**src/rtl/rc4_search_pkg.sv**
```systemverilog
// rc4_search_pkg: shared types, defaults and priority helper for the RC4 key-search controller
// Provides the FSM state type, default key/search widths, the core-count ceiling,
// and a lowest-set-bit encoder used by both dispatch and match priority.
package rc4_search_pkg;

    localparam int KEY_WIDTH_DEF   = 24;
    localparam int SEARCH_BITS_DEF = 22;
    localparam int MAX_CORES       = 16;
    localparam int IDX_W           = 4;

    typedef enum logic [2:0] {
        ST_IDLE      = 3'd0,
        ST_RUN       = 3'd1,
        ST_DRAIN     = 3'd2,
        ST_FOUND     = 3'd3,
        ST_EXHAUSTED = 3'd4
    } state_t;

    // Index of the lowest set bit; 0 when no bit is set (callers qualify with |v).
    function automatic logic [IDX_W-1:0] lowest_idx(input logic [MAX_CORES-1:0] v);
        lowest_idx = '0;
        for (int i = MAX_CORES - 1; i >= 0; i--)
            if (v[i]) lowest_idx = IDX_W'(i);
    endfunction

endpackage

```
**src/rtl/rc4_core_slot.sv**
```systemverilog
// rc4_core_slot: per-core busy flag and key register for one decrypt core
// Ports: clk/rst clock and sync reset; clr drops the busy flag (abort or new search);
// load dispatches key_in to this core; done is a busy-qualified completion pulse;
// busy is the slot occupancy flag; core_start/core_key drive the attached core.
module rc4_core_slot #(
    parameter int KEY_WIDTH = 24
) (
    input  logic                 clk,
    input  logic                 rst,
    input  logic                 clr,
    input  logic                 load,
    input  logic                 done,
    input  logic [KEY_WIDTH-1:0] key_in,
    output logic                 busy,
    output logic                 core_start,
    output logic [KEY_WIDTH-1:0] core_key
);

    logic [KEY_WIDTH-1:0] key_r;

    always_ff @(posedge clk) begin
        if (rst) begin
            busy  <= 1'b0;
            key_r <= '0;
        end else begin
            busy <= clr ? 1'b0 : load ? 1'b1 : done ? 1'b0 : busy;
            if (load) key_r <= key_in;
        end
    end

    // The key is forwarded during the dispatch cycle so it is valid alongside core_start.
    assign core_start = load;
    assign core_key   = load ? key_in : key_r;

endmodule

```
**src/rtl/rc4_key_search_ctrl.sv**
```systemverilog
// rc4_key_search_ctrl: walks a key range and hands keys to NUM_CORES RC4 decrypt/check cores
// Ports: clk/rst clock and sync active-high reset; start/abort control pulses;
// key_lo/key_hi inclusive search range; core_key/core_start per-core key and dispatch pulse;
// core_done/core_match per-core completion and result; busy/found/exhausted status;
// found_key matching key; keys_tried count of accepted completions in this search.
module rc4_key_search_ctrl
    import rc4_search_pkg::*;
#(
    parameter int KEY_WIDTH   = KEY_WIDTH_DEF,
    parameter int SEARCH_BITS = SEARCH_BITS_DEF,
    parameter int NUM_CORES   = 4
) (
    input  logic                           clk,
    input  logic                           rst,
    input  logic                           start,
    input  logic                           abort,
    input  logic [SEARCH_BITS-1:0]         key_lo,
    input  logic [SEARCH_BITS-1:0]         key_hi,
    output logic [NUM_CORES*KEY_WIDTH-1:0] core_key,
    output logic [NUM_CORES-1:0]           core_start,
    input  logic [NUM_CORES-1:0]           core_done,
    input  logic [NUM_CORES-1:0]           core_match,
    output logic                           busy,
    output logic                           found,
    output logic                           exhausted,
    output logic [KEY_WIDTH-1:0]           found_key,
    output logic [SEARCH_BITS:0]           keys_tried
);

    state_t                 state;
    logic [SEARCH_BITS-1:0] lo_r, hi_r, next_key;
    logic [NUM_CORES-1:0]   slot_busy, free, done_v, match_v, load;
    logic [IDX_W-1:0]       disp_idx, match_idx;
    logic [KEY_WIDTH-1:0]   match_key, issue_key;
    logic [SEARCH_BITS:0]   done_cnt;
    logic                   running, accept, clr, match_any, dispatch, last;

    assign running   = (state == ST_RUN) || (state == ST_DRAIN);
    assign accept    = start && !abort && !running;
    assign clr       = abort || accept;
    assign busy      = running;
    // Completions only count for cores we actually dispatched to in this search.
    assign done_v    = core_done & slot_busy & {NUM_CORES{running}};
    assign match_v   = done_v & core_match;
    assign match_any = |match_v;
    assign free      = ~slot_busy;
    assign disp_idx  = lowest_idx(MAX_CORES'(free));
    assign match_idx = lowest_idx(MAX_CORES'(match_v));
    // An inverted range never dispatches; the RUN state retires it on its first cycle.
    assign dispatch  = (state == ST_RUN) && !abort && !match_any && (|free) && (lo_r <= hi_r);
    assign last      = next_key == hi_r;
    assign issue_key = KEY_WIDTH'(next_key);

    always_comb begin
        load      = '0;
        match_key = '0;
        done_cnt  = '0;
        for (int i = 0; i < NUM_CORES; i++) begin
            load[i]   = dispatch && (disp_idx == IDX_W'(i));
            match_key = (match_idx == IDX_W'(i)) ? core_key[i*KEY_WIDTH +: KEY_WIDTH] : match_key;
            done_cnt  = done_cnt + (SEARCH_BITS+1)'(done_v[i]);
        end
    end

    genvar g;
    generate
        for (g = 0; g < NUM_CORES; g++) begin : g_slot
            rc4_core_slot #(.KEY_WIDTH(KEY_WIDTH)) u_slot (
                .clk        (clk),
                .rst        (rst),
                .clr        (clr),
                .load       (load[g]),
                .done       (done_v[g]),
                .key_in     (issue_key),
                .busy       (slot_busy[g]),
                .core_start (core_start[g]),
                .core_key   (core_key[g*KEY_WIDTH +: KEY_WIDTH])
            );
        end
    endgenerate

    always_ff @(posedge clk) begin
        if (rst) begin
            state      <= ST_IDLE;
            lo_r       <= '0;
            hi_r       <= '0;
            next_key   <= '0;
            found      <= 1'b0;
            exhausted  <= 1'b0;
            found_key  <= '0;
            keys_tried <= '0;
        end else if (abort) begin
            state     <= ST_IDLE;
            found     <= 1'b0;
            exhausted <= 1'b0;
        end else if (accept) begin
            state      <= ST_RUN;
            lo_r       <= key_lo;
            hi_r       <= key_hi;
            next_key   <= key_lo;
            found      <= 1'b0;
            exhausted  <= 1'b0;
            found_key  <= '0;
            keys_tried <= '0;
        end else if (running) begin
            keys_tried <= keys_tried + done_cnt;
            if (match_any) begin
                found_key <= match_key;
                found     <= 1'b1;
                state     <= ST_FOUND;
            end else if ((state == ST_RUN && lo_r > hi_r) || (state == ST_DRAIN && slot_busy == '0)) begin
                exhausted <= 1'b1;
                state     <= ST_EXHAUSTED;
            end else if (dispatch) begin
                // Holding next_key on the final key keeps a full-range search from wrapping.
                next_key <= last ? next_key : next_key + 1'b1;
                state    <= last ? ST_DRAIN : ST_RUN;
            end
        end
    end

endmodule

```
**config.mk**
```make
export PLATFORM = ihp-sg13g2
export DESIGN_NAME = rc4_key_search_ctrl
export DESIGN_NICKNAME = d
export VERILOG_FILES = /design/src/rtl/rc4_search_pkg.sv /design/src/rtl/rc4_core_slot.sv /design/src/rtl/rc4_key_search_ctrl.sv
export SDC_FILE = /design/constraint.sdc
export NUM_CORES = 1
export LEC_CHECK = 0
export CORE_MARGIN = 30
export CORE_UTILIZATION = 35
export DETAILED_ROUTE_END_ITERATION = 8
export DONT_BUFFER_PORTS = 1
export GPL_ROUTABILITY_DRIVEN = 0
export PLACE_DENSITY_LB_ADDON = 0.15
export SYNTH_ARGS = -nofsm -noshare
export SYNTH_HDL_FRONTEND = slang
export SYNTH_HIERARCHICAL = 1
export SYNTH_SLANG_ARGS = --single-unit
```
**constraint.sdc**
```tcl
create_clock -name clk -period 2.4 [get_ports clk]
set_input_delay 0.24 -clock clk [delete_from_list [all_inputs] [get_ports clk]]
set_output_delay 0.24 -clock clk [all_outputs]
set_load 0.02 [all_outputs]
```
==> results.py, run 1 <==
metrics = {
    "cells_and_area": {
        "final.fill_count": 3718,
        "layout-area-overhead-vs-synth_pct": 30.0,
        "final_util_pct": 45.8,
        "insertedDiodeCount": 0,
        "layout.nets": 1812,
        "fraction_of_final_layout_cells_sized_beyond_drive_strength_1_pct": 18.1,
    },
    "detailed_routing": {
        "metal3WireLength_mm": 26.7,
        "routedLengthmetal2_mm": 30.9,
        "dr_wl_metal4_um": 823,
        "routedWlPerCell_um": 33.3,
        "final_antenna_net_count": 0,
        "route.final.wire_length_mm": 58.4,
        "avgViaCountPerCell": 5.78,
        "drt-initial-drc-count": 492,
        "dr.pass1.iters": 6,
        "drt_drc_violations_left": 0,
        "via_count": 10138,
    },
    "hold_path": {
        "worstHoldEndpoint": "g_slot[2].u_slot/key_r[18]$_SDFF_PP0_",
        "hp-start": "rst",
        "worstHoldPathCells": 1,
        "min-delay-path-class": "in2reg",
    },
    "power_and_ir_drop": {
        "clock_power_share_pct": 35.5,
        "leakagePower_nw": 2320,
        "p_sw_mw": 1.40,
        "internal-power_mw": 7.06,
        "max-vdd-ir-drop_v": 0.00658,
        "power_density_mw_per_mm2": 296,
        "power_switching_share_pct": 16.5,
        "power.share.combinational_pct": 5.0,
        "proportion_of_power_drawn_by_flip_flops_and_latches_pct": 59.5,
    },
    "placed_design": {
        "place.port_buffers": 0,
        "pre_cts_slack_ns": -0.0851,
        "post-dp-hpwl_mm": 44.7,
    },
    "global_route": {
        "first_global_vias": 10476,
        "antenna_found_initial": 0,
        "pin_count_of_the_biggest_net_entering_global_routing": 203,
        "grt_pass1_wl_mm": 83.9,
        "grt_overflow": 0,
        "grt_usage_pct": 7.63,
    },
    "cts": {
        "clockBufferDepth": 3,
        "clock-root-buffer": "sg13g2_buf_8",
        "register_clock_pin_slew_on_the_reported_worst_setup_and_hold_paths_ns": 0.03,
        "cts_max_level": 2,
        "cts_tree": "done",
        "cts.sink_count": 218,
        "cts_made_buffers": 33,
        "insertion_delay_ns": 0.31,
    },
    "critical_path": {
        "critical_path.endpoint_type": "primary output",
        "worst-endpoint-arrival_ns": 2.21,
        "regToRegStartpoint": "lo_r[8]$_SDFFE_PP0P_",
        "rr_worst_depth": 18,
        "critical_path_class": "reg2out",
        "r2r_slack_ns": 0.07,
        "cp_data_required_time_ns": 2.16,
        "critPathLaunchType": "register",
        "slowest_stage_delay_on_critical_path_ns": 0.26,
        "worst-path-max-fanout": 8,
        "critical_path.slowest_cell": "sg13g2_or4_1",
        "crit_chain": "nor2b_1 > or4_1 > nor4_2 > nand4_1 > mux2_2 > nand2_2 > nand3_1 > buf_4 > nor3_2 > buf_2 > buf_8 > mux2_2 > buf_8",
        "worst_r2r_endpoint": "found_key[1]$_SDFFE_PP0P_",
    },
    "timing": {
        "layout_setup_ws_ns": -0.0532,
        "totalNegativeSetupSlack_ns": -1.27,
        "clock.fmax_mhz": 408,
        "rsz0062_at_grt": "true",
        "drv_fanout": 0,
        "post-route-min-period_ns": 2.45,
        "slew_viol_final": 0,
        "finalHoldViolCount": 0,
        "tightest_slew_ns": 0.496,
        "max-slew-margin-rel_pct": 80.2,
        "finalCritPeriodShare_pct": 102,
        "fin_worst_skew_ns": 0.00879,
        "setup_violations": 69,
    },
    "synthesis": {
        "synthesis.instances": 1270,
        "synth_sequential_area_ratio_pct": 48.5,
        "ys.warnings.count": 7,
        "synth_area_leaders": "sg13g2_dfrbpq_1 (48%), sg13g2_mux2_2 (8.8%), sg13g2_nand2_1 (4.8%)",
        "synth.cell_area_mm2": 0.0220,
        "synth.largest_area_cell": "sg13g2_dfrbpq_1",
        "synth.top_cell.area_share_pct": 48.5,
        "yosys_most_used_dff": "sg13g2_dfrbpq_1",
        "synth.ff_latch_count": 218,
        "syn-mean-instance-area_um2": 17.3,
        "synthDistinctLibCells": 40,
    },
    "run": {
        "timing.max_cap.violations": 0,
    },
    "die": {
        "start_util_pct": 35.2,
        "overall_die_area_mm2": 0.0966,
        "floorplan.tapcells": 0,
        "std_cell_rows": 66,
        "die_height_um": 311,
        "area_of_the_placeable_core_mm2": 0.0625,
        "design.portCount": 206,
        "dieWidth_um": 311,
    },
    "outcome": {
        "violations": "negative setup slack",
        "status": "complete, but fails checks",
    },
}
worst max-delay path by stage:
| stage | from | to | depth (start not counted) |
|---|---|---|---|
| 5_1_grt | lo_r[8]$_SDFFE_PP0P_ | core_key[84] | 13 |
| 3_5_place_dp | hi_r[8]$_SDFFE_PP0P_ | found_key[17]$_SDFFE_PP0P_ | 16 |
| 6_report | lo_r[8]$_SDFFE_PP0P_ | core_key[85] | 13 |
| 4_1_cts | lo_r[8]$_SDFFE_PP0P_ | core_key[86] | 13 |
| 3_3_place_gp | hi_r[8]$_SDFFE_PP0P_ | found_key[2]$_SDFFE_PP0P_ | 16 |
| 2_1_floorplan | hi_r[8]$_SDFFE_PP0P_ | found_key[3]$_SDFFE_PP0P_ | 15 |
sequential cells by signal, indices dropped and copies added (netlist names):
signal and cells:
g_slot.u_slot/busy 4, state 3, g_slot.u_slot/key_r 96, next_key 22
found_key 24, keys_tried 23, lo_r 22, exhausted 1
found 1, hi_r 22
Yosys cell counts, drive strengths merged, types with 8 or more instances:
cell / instances
dfrbpq: 218
nand2: 147
nor2b: 115
mux2: 109
buf: 108
a21oi: 76
a22oi: 74
nor2: 67
nand3: 59
nor3: 39
nand2b: 37
inv: 35
o21ai: 32
xor2: 21
nand4: 18
nor4: 18
xnor2: 15
and3: 14
a221oi: 13
a21o: 11
and2: 9
nand3b: 8
critical path, delay by kind of cell (launching register included):
kind	cells	cell delay, ns
flip-flops	1	0.19
AND/OR/NAND/NOR	7	0.90
multiplexers	2	0.38
buffers and inverters	4	0.43
repair_timing:
action	CTS	global route
setup buffers	50	53
hold endpoints to repair	6	4
gates resized for setup	270	74
hold buffers	6	4
pin swaps	7	30
endpoints found under the setup margin	135	124
through the flow:
step	hold WS [ns]	cells	power (mW)	area (um^2)
floorplan	0.278	1490	5.35	23600
global placement	0.294	1621	5.45	24200
detailed placement	0.298	1621	5.45	24200
CTS	0.000517	1710	8.47	27600
global route	0.000744	1755	8.68	28600
finish	0.00374	1755	8.47	28600
power groups by stage:
stage / logic (mW) / registers [mW] / clock network, mW
after global routing: 0.471 / 5.04 / 3.17
after global placement: 0.365 / 5.08 / 0
after CTS: 0.390 / 5.04 / 3.04
after detailed placement: 0.368 / 5.08 / 0
final: 0.420 / 5.04 / 3.01
after floorplan: 0.286 / 5.07 / 0
area by class of cell:
class / instances / area [um^2] / area share (%)
multi-input cells: 903 / 9770 / 34.1
tie cells: 226 / 1640 / 5.73
repair buffers: 339 / 4930 / 17.2
inverters: 35 / 192 / 0.671
flip-flops and latches: 218 / 10700 / 37.3
clock buffers: 34 / 1430 / 5.00
per-layer routing:
layer   GRT usage [%]  up-vias  share of wire (%)
Metal5              0        -                  0
Metal4          0.118        0                1.4
Metal3           12.7      131                 46
Metal2           18.2     4694                 53
Metal1              -     5313                  -
layout by cell type (no fill, tap or decap), types with 14 or more instances in the layout:
| master | n |
|---|---|
| sg13g2_buf_4 | 19 |
| sg13g2_buf_2 | 27 |
| sg13g2_and3_1 | 14 |
| sg13g2_mux2_2 | 98 |
| sg13g2_nand3_1 | 59 |
| sg13g2_a21oi_1 | 76 |
| sg13g2_buf_8 | 104 |
| sg13g2_a22oi_1 | 74 |
| sg13g2_nand4_1 | 18 |
| sg13g2_dfrbpq_1 | 215 |
| sg13g2_nand2_1 | 144 |
| sg13g2_nor2_1 | 63 |
| sg13g2_o21ai_1 | 32 |
| sg13g2_inv_1 | 34 |
| sg13g2_tiehi | 218 |
| sg13g2_nand2b_1 | 37 |
| sg13g2_buf_16 | 44 |
| sg13g2_xor2_1 | 21 |
| sg13g2_buf_1 | 169 |
| sg13g2_nor4_1 | 14 |
| sg13g2_xnor2_1 | 15 |
| sg13g2_nor3_1 | 30 |
| sg13g2_nor2b_1 | 115 |
logic make-up after synthesis:
logic type             count (synthesis)  share of synthesized area, %
AO/OA/AOI/OAI                        206                          9.58
other                                  6                         0.198
multiplexers                         109                          9.78
flip-flops                           218                          48.5
XOR/XNOR                              36                          2.37
AND/OR/NAND/NOR                      552                          22.3
buffers and inverters                143                          7.26
No activity file was read; power rests on OpenSTA's default activity.
==> run 2, diff against run 1 <==
CAP_MARGIN = 30   (was not set)
clock period = 3 ns   (was 2.4 ns; I/O delays follow)
==> run 2 against run 1 <==
Against the previous run: the flow now finishes without violations; critical endpoint is now core_key[62]; highest routed layer unchanged; sequential power is 20% lower; utilization decreased by 6.7 points; non-clock buffer count is 242 lower; via count fell by 8.9%.
==> results.py, run 2 (synthesis gave the netlist of run 1 again) <==
metrics = {
    "outcome": {
        "status": "complete, no violations",
    },
    "die": {
        "std_cell_rows": 66,
        "start_util_pct": 35.2,
        "die_height_um": 311,
        "overall_die_area_mm2": 0.0966,
        "floorplan.tapcells": 0,
        "area_of_the_placeable_core_mm2": 0.0625,
        "dieWidth_um": 311,
        "design.portCount": 206,
    },
    "critical_path": {
        "critical_path.endpoint_type": "primary output",
        "crit_path_start": "hi_r[10]$_SDFFE_PP0P_",
        "worst-path-max-fanout": 8,
        "crit_family": "simple AND/OR/NAND/NOR gates",
        "critPathLaunchType": "register",
        "cp_data_required_time_ns": 2.70,
        "regToRegStartpoint": "hi_r[10]$_SDFFE_PP0P_",
        "crit_chain": "nor2b_1 > or4_1 > nor4_1 > o21ai_1 > a21o_1 > nand2_1 > nand3_1 > nor3_1 > buf_4 > buf_2 > mux2_2",
        "critical_path.slowest_cell": "sg13g2_mux2_2",
        "worst-endpoint-arrival_ns": 2.46,
        "critical_path_class": "reg2out",
        "slowest_stage_delay_on_critical_path_ns": 0.27,
        "timing.critical_path.buf_inv": 2,
    },
    "cells_and_area": {
        "layout-area-overhead-vs-synth_pct": 11.1,
        "ff_latch_area_mm2": 0.0107,
        "top_regs": "g_slot.u_slot/key_r (96), found_key (24), keys_tried (23)",
        "insertedDiodeCount": 0,
        "fraction_of_final_layout_cells_sized_beyond_drive_strength_1_pct": 11.0,
        "largest_register_ffs": 96,
        "layout.cells.most_common_list": "sg13g2_dfrbpq_1 (218), sg13g2_tiehi (218), sg13g2_nand2_1 (146)",
        "top_register": "g_slot.u_slot/key_r",
        "post-route-cell-area_mm2": 0.0245,
        "multiInputGateArea_mm2": 0.00972,
        "final.fill_count": 3917,
        "layout.nets": 1570,
    },
    "global_route": {
        "grt_overflow": 0,
        "pin_count_of_the_biggest_net_entering_global_routing": 203,
        "first_global_vias": 9698,
        "antenna_found_initial": 0,
        "grt_pass1_wl_mm": 79.8,
        "grt_usage_pct": 7.33,
    },
    "detailed_routing": {
        "drt-initial-drc-count": 462,
        "dr.pass1.iters": 4,
        "avgViaCountPerCell": 6.11,
        "final_antenna_net_count": 0,
        "routedWlPerCell_um": 36.6,
        "drt_drc_violations_left": 0,
        "route.final.wire_length_mm": 55.4,
        "via_count": 9238,
    },
    "cts": {
        "register_clock_pin_slew_on_the_reported_worst_setup_and_hold_paths_ns": 0.03,
        "clock-root-buffer": "sg13g2_buf_8",
        "cts_made_buffers": 33,
        "clockBufferDepth": 3,
        "cts_tree": "done",
        "cts_max_level": 2,
        "cts.repair_timing.setup_buffer_count": 0,
        "insertion_delay_ns": 0.31,
        "cts.sink_count": 218,
    },
    "run": {
        "timing.max_cap.violations": 0,
    },
    "timing": {
        "finalHoldViolCount": 0,
        "fin_worst_skew_ns": 0.0104,
        "max-slew-margin-rel_pct": 75.0,
        "slew_viol_final": 0,
        "clock.fmax_mhz": 362,
        "finalCritPeriodShare_pct": 92.0,
        "totalNegativeSetupSlack_ns": 0,
        "drv_fanout": 0,
        "post-route-min-period_ns": 2.76,
        "rsz0062_at_grt": "false",
        "setup_violations": 0,
        "tightest_slew_ns": 0.627,
    },
    "placed_design": {
        "post-dp-hpwl_mm": 43.2,
        "place.port_buffers": 0,
        "dp_area_mm2": 0.0230,
    },
    "power_and_ir_drop": {
        "leakagePower_nw": 2480,
        "power.share.combinational_pct": 4.1,
        "internal-power_mw": 5.61,
        "proportion_of_power_drawn_by_flip_flops_and_latches_pct": 60.2,
        "power_density_mw_per_mm2": 274,
        "max-vdd-ir-drop_v": 0.00951,
        "power_switching_share_pct": 16.3,
        "clock_power_share_pct": 35.7,
        "p_sw_mw": 1.09,
    },
    "hold_path": {
        "hp-start": "rst",
        "min-delay-path-class": "in2reg",
    },
}
## run 2: area by class of cell
type,instances,share of cell area (%)
flip-flops and latches,218,43.7
multi-input cells,903,39.7
tie cells,226,6.70
clock buffers,34,5.86
repair buffers,97,3.26
inverters,35,0.786
## run 2: final timing paths
check	end	slack [ns]	cells after the start
hold / removal	g_slot[2].u_slot/key_r[18]$_SDFF_PP0_	0.07	1
setup / recovery	core_key[62]	0.24	11
hold reg to reg	lo_r[10]$_SDFFE_PP0P_	0.31	2
setup reg to reg	found_key[14]$_SDFFE_PP0P_	0.34	15
## run 2: worst reg2reg max path, stage by stage, from the launching register on
cell             delay [ns]
sg13g2_dfrbpq_1        0.22
sg13g2_nor2b_1         0.07
sg13g2_or4_1           0.25
sg13g2_nor4_1          0.26
sg13g2_o21ai_1         0.12
sg13g2_a21o_1          0.20
sg13g2_nand2_1         0.12
sg13g2_nand3_1         0.18
sg13g2_nor3_1          0.13
sg13g2_buf_4           0.18
sg13g2_buf_2           0.17
sg13g2_mux2_2          0.27
sg13g2_a22oi_1         0.17
sg13g2_nand2_1         0.08
sg13g2_a22oi_1         0.09
sg13g2_nor2_1          0.04
## run 2: power groups by stage
| stage | clock [mW] | combinational (mW) | sequential, mW |
|---|---|---|---|
| 2_1_floorplan | 0 | 0.229 | 4.05 |
| 3_3_place_gp | 0 | 0.270 | 4.07 |
| 3_5_place_dp | 0 | 0.270 | 4.07 |
| 4_1_cts | 2.44 | 0.272 | 4.04 |
| 5_1_grt | 2.54 | 0.313 | 4.04 |
| 6_report | 2.39 | 0.275 | 4.04 |
## run 2: layer usage
layer | vias to the layer above | global-route usage, % | wire length, um
Metal2 | 4320 | 17.1 | 28400
Metal3 | 111 | 12.7 | 26300
Metal4 | 0 | 0.0350 | 645
Metal5 | - | 0 | 0
Metal1 | 4807 | - | -
## run 2: through the flow
stage          hold WS [ns]  total power, mW  utilization (%)  cells  setup WS [ns]
2_1_floorplan         0.278             4.28                -   1490          0.832
3_3_place_gp          0.297             4.34             36.8   1479          0.363
3_5_place_dp          0.303             4.34             36.8   1479          0.278
4_1_cts              0.0622             6.75             39.1   1513         0.0510
5_1_grt              0.0488             6.90             39.1   1513         0.0409
6_report             0.0706             6.70             39.1   1513          0.240
## run 2: what timing repair did
action | CTS | global route
hold buffers | 0 | 0
gates resized for setup | 0 | 7
setup endpoints to repair | 0 | 57
==> run 3, diff against run 2 <==
SYNTH_HIERARCHICAL = not set   (was 1)
==> run 3 against run 2 <==
Against the previous run: clock-buffer cell count stayed put; first-iteration DRC count is 11% lower; sequential cell count stayed put; largest cell class unchanged.
==> results.py, run 3 <==
metrics = {
    "synthesis": {
        "synth_comb_area_leader": "simple AND/OR/NAND/NOR gates",
        "synth.ff_latch_count": 218,
        "synth_area_leaders": "sg13g2_dfrbpq_1 (51%), sg13g2_mux2_1 (7.5%), sg13g2_nand2_1 (5.4%)",
        "post_synth_and_or_nand_nor_area_fraction_pct": 21.4,
        "synthesis.instances": 1243,
        "synth.most_common_cell": "sg13g2_dfrbpq_1",
        "ys.warnings.count": 1,
        "muxShareOfSynthArea_pct": 7.51,
        "netlist_top_cells_count": "sg13g2_dfrbpq_1 (218), sg13g2_nand2_1 (155), sg13g2_and2_1 (123)",
        "synth_sequential_area_ratio_pct": 50.8,
        "syn-mean-instance-area_um2": 16.9,
        "synth.cell_area_mm2": 0.0210,
        "synth_compound_gate_area_share_pct": 10.0,
        "post_synthesis_share_of_cell_area_spent_on_xor_and_xnor_gates_pct": 4.14,
        "yosys_most_used_dff": "sg13g2_dfrbpq_1",
        "synthDistinctLibCells": 34,
        "synth.largest_area_cell": "sg13g2_dfrbpq_1",
        "synth.top_cell.area_share_pct": 50.8,
    },
    "detailed_routing": {
        "routedWlPerCell_um": 35.7,
        "final_antenna_net_count": 0,
        "drt_drc_violations_left": 0,
        "dr.pass1.iters": 4,
        "route.final.wire_length_mm": 52.7,
        "drt-initial-drc-count": 411,
        "avgViaCountPerCell": 5.96,
        "via_count": 8806,
    },
    "timing": {
        "max-slew-margin-rel_pct": 75.8,
        "totalNegativeSetupSlack_ns": 0,
        "drv_fanout": 0,
        "post-route-min-period_ns": 2.75,
        "setup_violations": 0,
        "tightest_slew_ns": 0.608,
        "fin_worst_skew_ns": 0.00987,
        "slew_viol_final": 0,
        "finalHoldViolCount": 0,
        "clock.fmax_mhz": 364,
        "rsz0062_at_grt": "false",
        "finalCritPeriodShare_pct": 91.6,
    },
    "cells_and_area": {
        "ff_latch_area_mm2": 0.0107,
        "layout.cells.most_common_list": "sg13g2_dfrbpq_1 (218), sg13g2_tiehi (218), sg13g2_nand2_1 (155)",
        "layout.nets": 1534,
        "top_register": "g_slot.u_slot.key_r",
        "largest_register_ffs": 96,
        "top_regs": "g_slot.u_slot.key_r (96), found_key (24), keys_tried (23)",
        "fraction_of_final_layout_cells_sized_beyond_drive_strength_1_pct": 3.32,
        "insertedDiodeCount": 0,
        "layout-area-overhead-vs-synth_pct": 13.0,
        "multiInputGateArea_mm2": 0.00905,
        "final.fill_count": 3730,
        "post-route-cell-area_mm2": 0.0238,
    },
    "power_and_ir_drop": {
        "clock_power_share_pct": 35.6,
        "power.share.combinational_pct": 4.1,
        "max-vdd-ir-drop_v": 0.00664,
        "leakagePower_nw": 2310,
        "p_sw_mw": 1.10,
        "power_switching_share_pct": 16.4,
        "proportion_of_power_drawn_by_flip_flops_and_latches_pct": 60.3,
        "power_density_mw_per_mm2": 282,
        "internal-power_mw": 5.61,
    },
    "cts": {
        "insertion_delay_ns": 0.31,
        "cts_max_level": 2,
        "clockBufferDepth": 3,
        "cts_tree": "done",
        "register_clock_pin_slew_on_the_reported_worst_setup_and_hold_paths_ns": 0.03,
        "cts_hold_repair.buffers": 0,
        "clock-root-buffer": "sg13g2_buf_8",
        "cts_made_buffers": 33,
        "cts.sink_count": 218,
    },
    "critical_path": {
        "crit_family": "simple AND/OR/NAND/NOR gates",
        "cp_data_required_time_ns": 2.70,
        "critical_path.slowest_cell": "sg13g2_a22oi_1",
        "worst_r2r_endpoint": "found_key[16]$_SDFFE_PP0P_",
        "regToRegStartpoint": "state[0]$_SDFFE_PP0P_",
        "crit_chain": "xnor2_1 > nor2_1 > nand2_2 > and4_1 > and3_1 > and2_1 > a22oi_1 > buf_2 > mux2_1",
        "slowest_stage_delay_on_critical_path_ns": 0.39,
        "critical_path.endpoint_type": "primary output",
        "timing.critical_path.buf_inv": 1,
        "worst-endpoint-arrival_ns": 2.45,
        "worst-path-max-fanout": 8,
        "rr_worst_depth": 12,
        "path_depth": 9,
        "r2r_slack_ns": 0.55,
        "critical_path_class": "reg2out",
        "critPathLaunchType": "register",
    },
    "die": {
        "floorplan.tapcells": 0,
        "dieWidth_um": 305,
        "overall_die_area_mm2": 0.0931,
        "area_of_the_placeable_core_mm2": 0.0592,
        "design.portCount": 206,
        "die_height_um": 305,
        "start_util_pct": 35.5,
        "std_cell_rows": 64,
    },
    "global_route": {
        "first_global_vias": 9342,
        "pin_count_of_the_biggest_net_entering_global_routing": 67,
        "grt_pass1_wl_mm": 75.4,
        "grt_usage_pct": 7.24,
        "antenna_found_initial": 0,
        "grt_overflow": 0,
    },
    "hold_path": {
        "worstHoldEndpoint": "hi_r[21]$_SDFFE_PP0P_",
        "min-delay-path-class": "in2reg",
        "worstHoldPathCells": 1,
        "hp-start": "rst",
    },
    "outcome": {
        "status": "complete, no violations",
    },
    "run": {
        "timing.max_cap.violations": 0,
    },
    "placed_design": {
        "place.port_buffers": 0,
        "dp_area_mm2": 0.0223,
        "post-dp-hpwl_mm": 43.2,
    },
}
==> run 3: cell types whose count changed in the layout (fill, tap and decap cells not counted), sizes merged, moves of 10 or more <==
cell,delta
and2,+114
nor2b,-98
a22oi,-48
o21ai,+32
xnor2,+29
nor3,-25
nor2,-24
mux2,-22
nand3,-18
a221oi,+17
inv,+16
nand4,+10
==> run 3: cell type report <==
| cell class | count | area share [%] |
|---|---|---|
| clock buffers | 34 | 6.03 |
| inverters | 51 | 1.17 |
| multi-input cells | 858 | 38.1 |
| flip-flops and latches | 218 | 45.0 |
| tie cells | 218 | 6.66 |
| repair buffers | 98 | 3.07 |
==> run 3: power by group through the flow <==
stage / Sequential (mW) / Clock, mW / Combinational (mW)
finish: 4.05 / 2.38 / 0.276
global route: 4.05 / 2.53 / 0.313
CTS: 4.05 / 2.43 / 0.273
detailed placement: 4.08 / 0 / 0.272
global placement: 4.08 / 0 / 0.271
floorplan: 4.04 / 0 / 0.233
==> run 3: worst max path at each step <==
stage | start | endpoint | slack, ns
floorplan | state[0]$_SDFFE_PP0P_ | core_key[52] | 1.05
global placement | state[1]$_SDFFE_PP0P_ | core_key[83] | 0.48
detailed placement | state[1]$_SDFFE_PP0P_ | core_key[85] | 0.44
CTS | state[1]$_SDFFE_PP0P_ | core_key[85] | 0.09
global route | state[1]$_SDFFE_PP0P_ | core_key[58] | 0.03
finish | state[0]$_SDFFE_PP0P_ | core_key[63] | 0.25
==> run 3: through the flow <==
stage	utilization (%)	hold WS (ns)	power (mW)	setup slack, ns	std cells
6_report	40.1	0.0581	6.70	0.253	1477
2_1_floorplan	-	0.286	4.28	1.05	1460
3_5_place_dp	37.6	0.302	4.35	0.437	1441
4_1_cts	40.1	0.0622	6.75	0.0856	1475
5_1_grt	40.1	0.0658	6.90	0.0276	1477
3_3_place_gp	37.6	0.298	4.35	0.478	1440
==> run 3: kinds of logic after synthesis <==
kind of cell / Yosys count
multiplexers: 87
AND/OR/NAND/NOR: 505
buffers and inverters: 166
flip-flops: 218
other: 1
XOR/XNOR: 60
AO/OA/AOI/OAI: 206
==> run 3: what timing repair did <==
item	CTS	global route
gates resized for setup	0	1
setup endpoints to repair	0	19
setup buffers	0	2
==> run 3: metal layers <==
| metal | track usage [%] | wire length, um | vias up |
|---|---|---|---|
| Metal1 | - | - | 4646 |
| Metal2 | 16.4 | 26500 | 4085 |
| Metal3 | 12.8 | 25700 | 75 |
| Metal4 | 0.0503 | 543 | 0 |
| Metal5 | 0 | 0 | - |
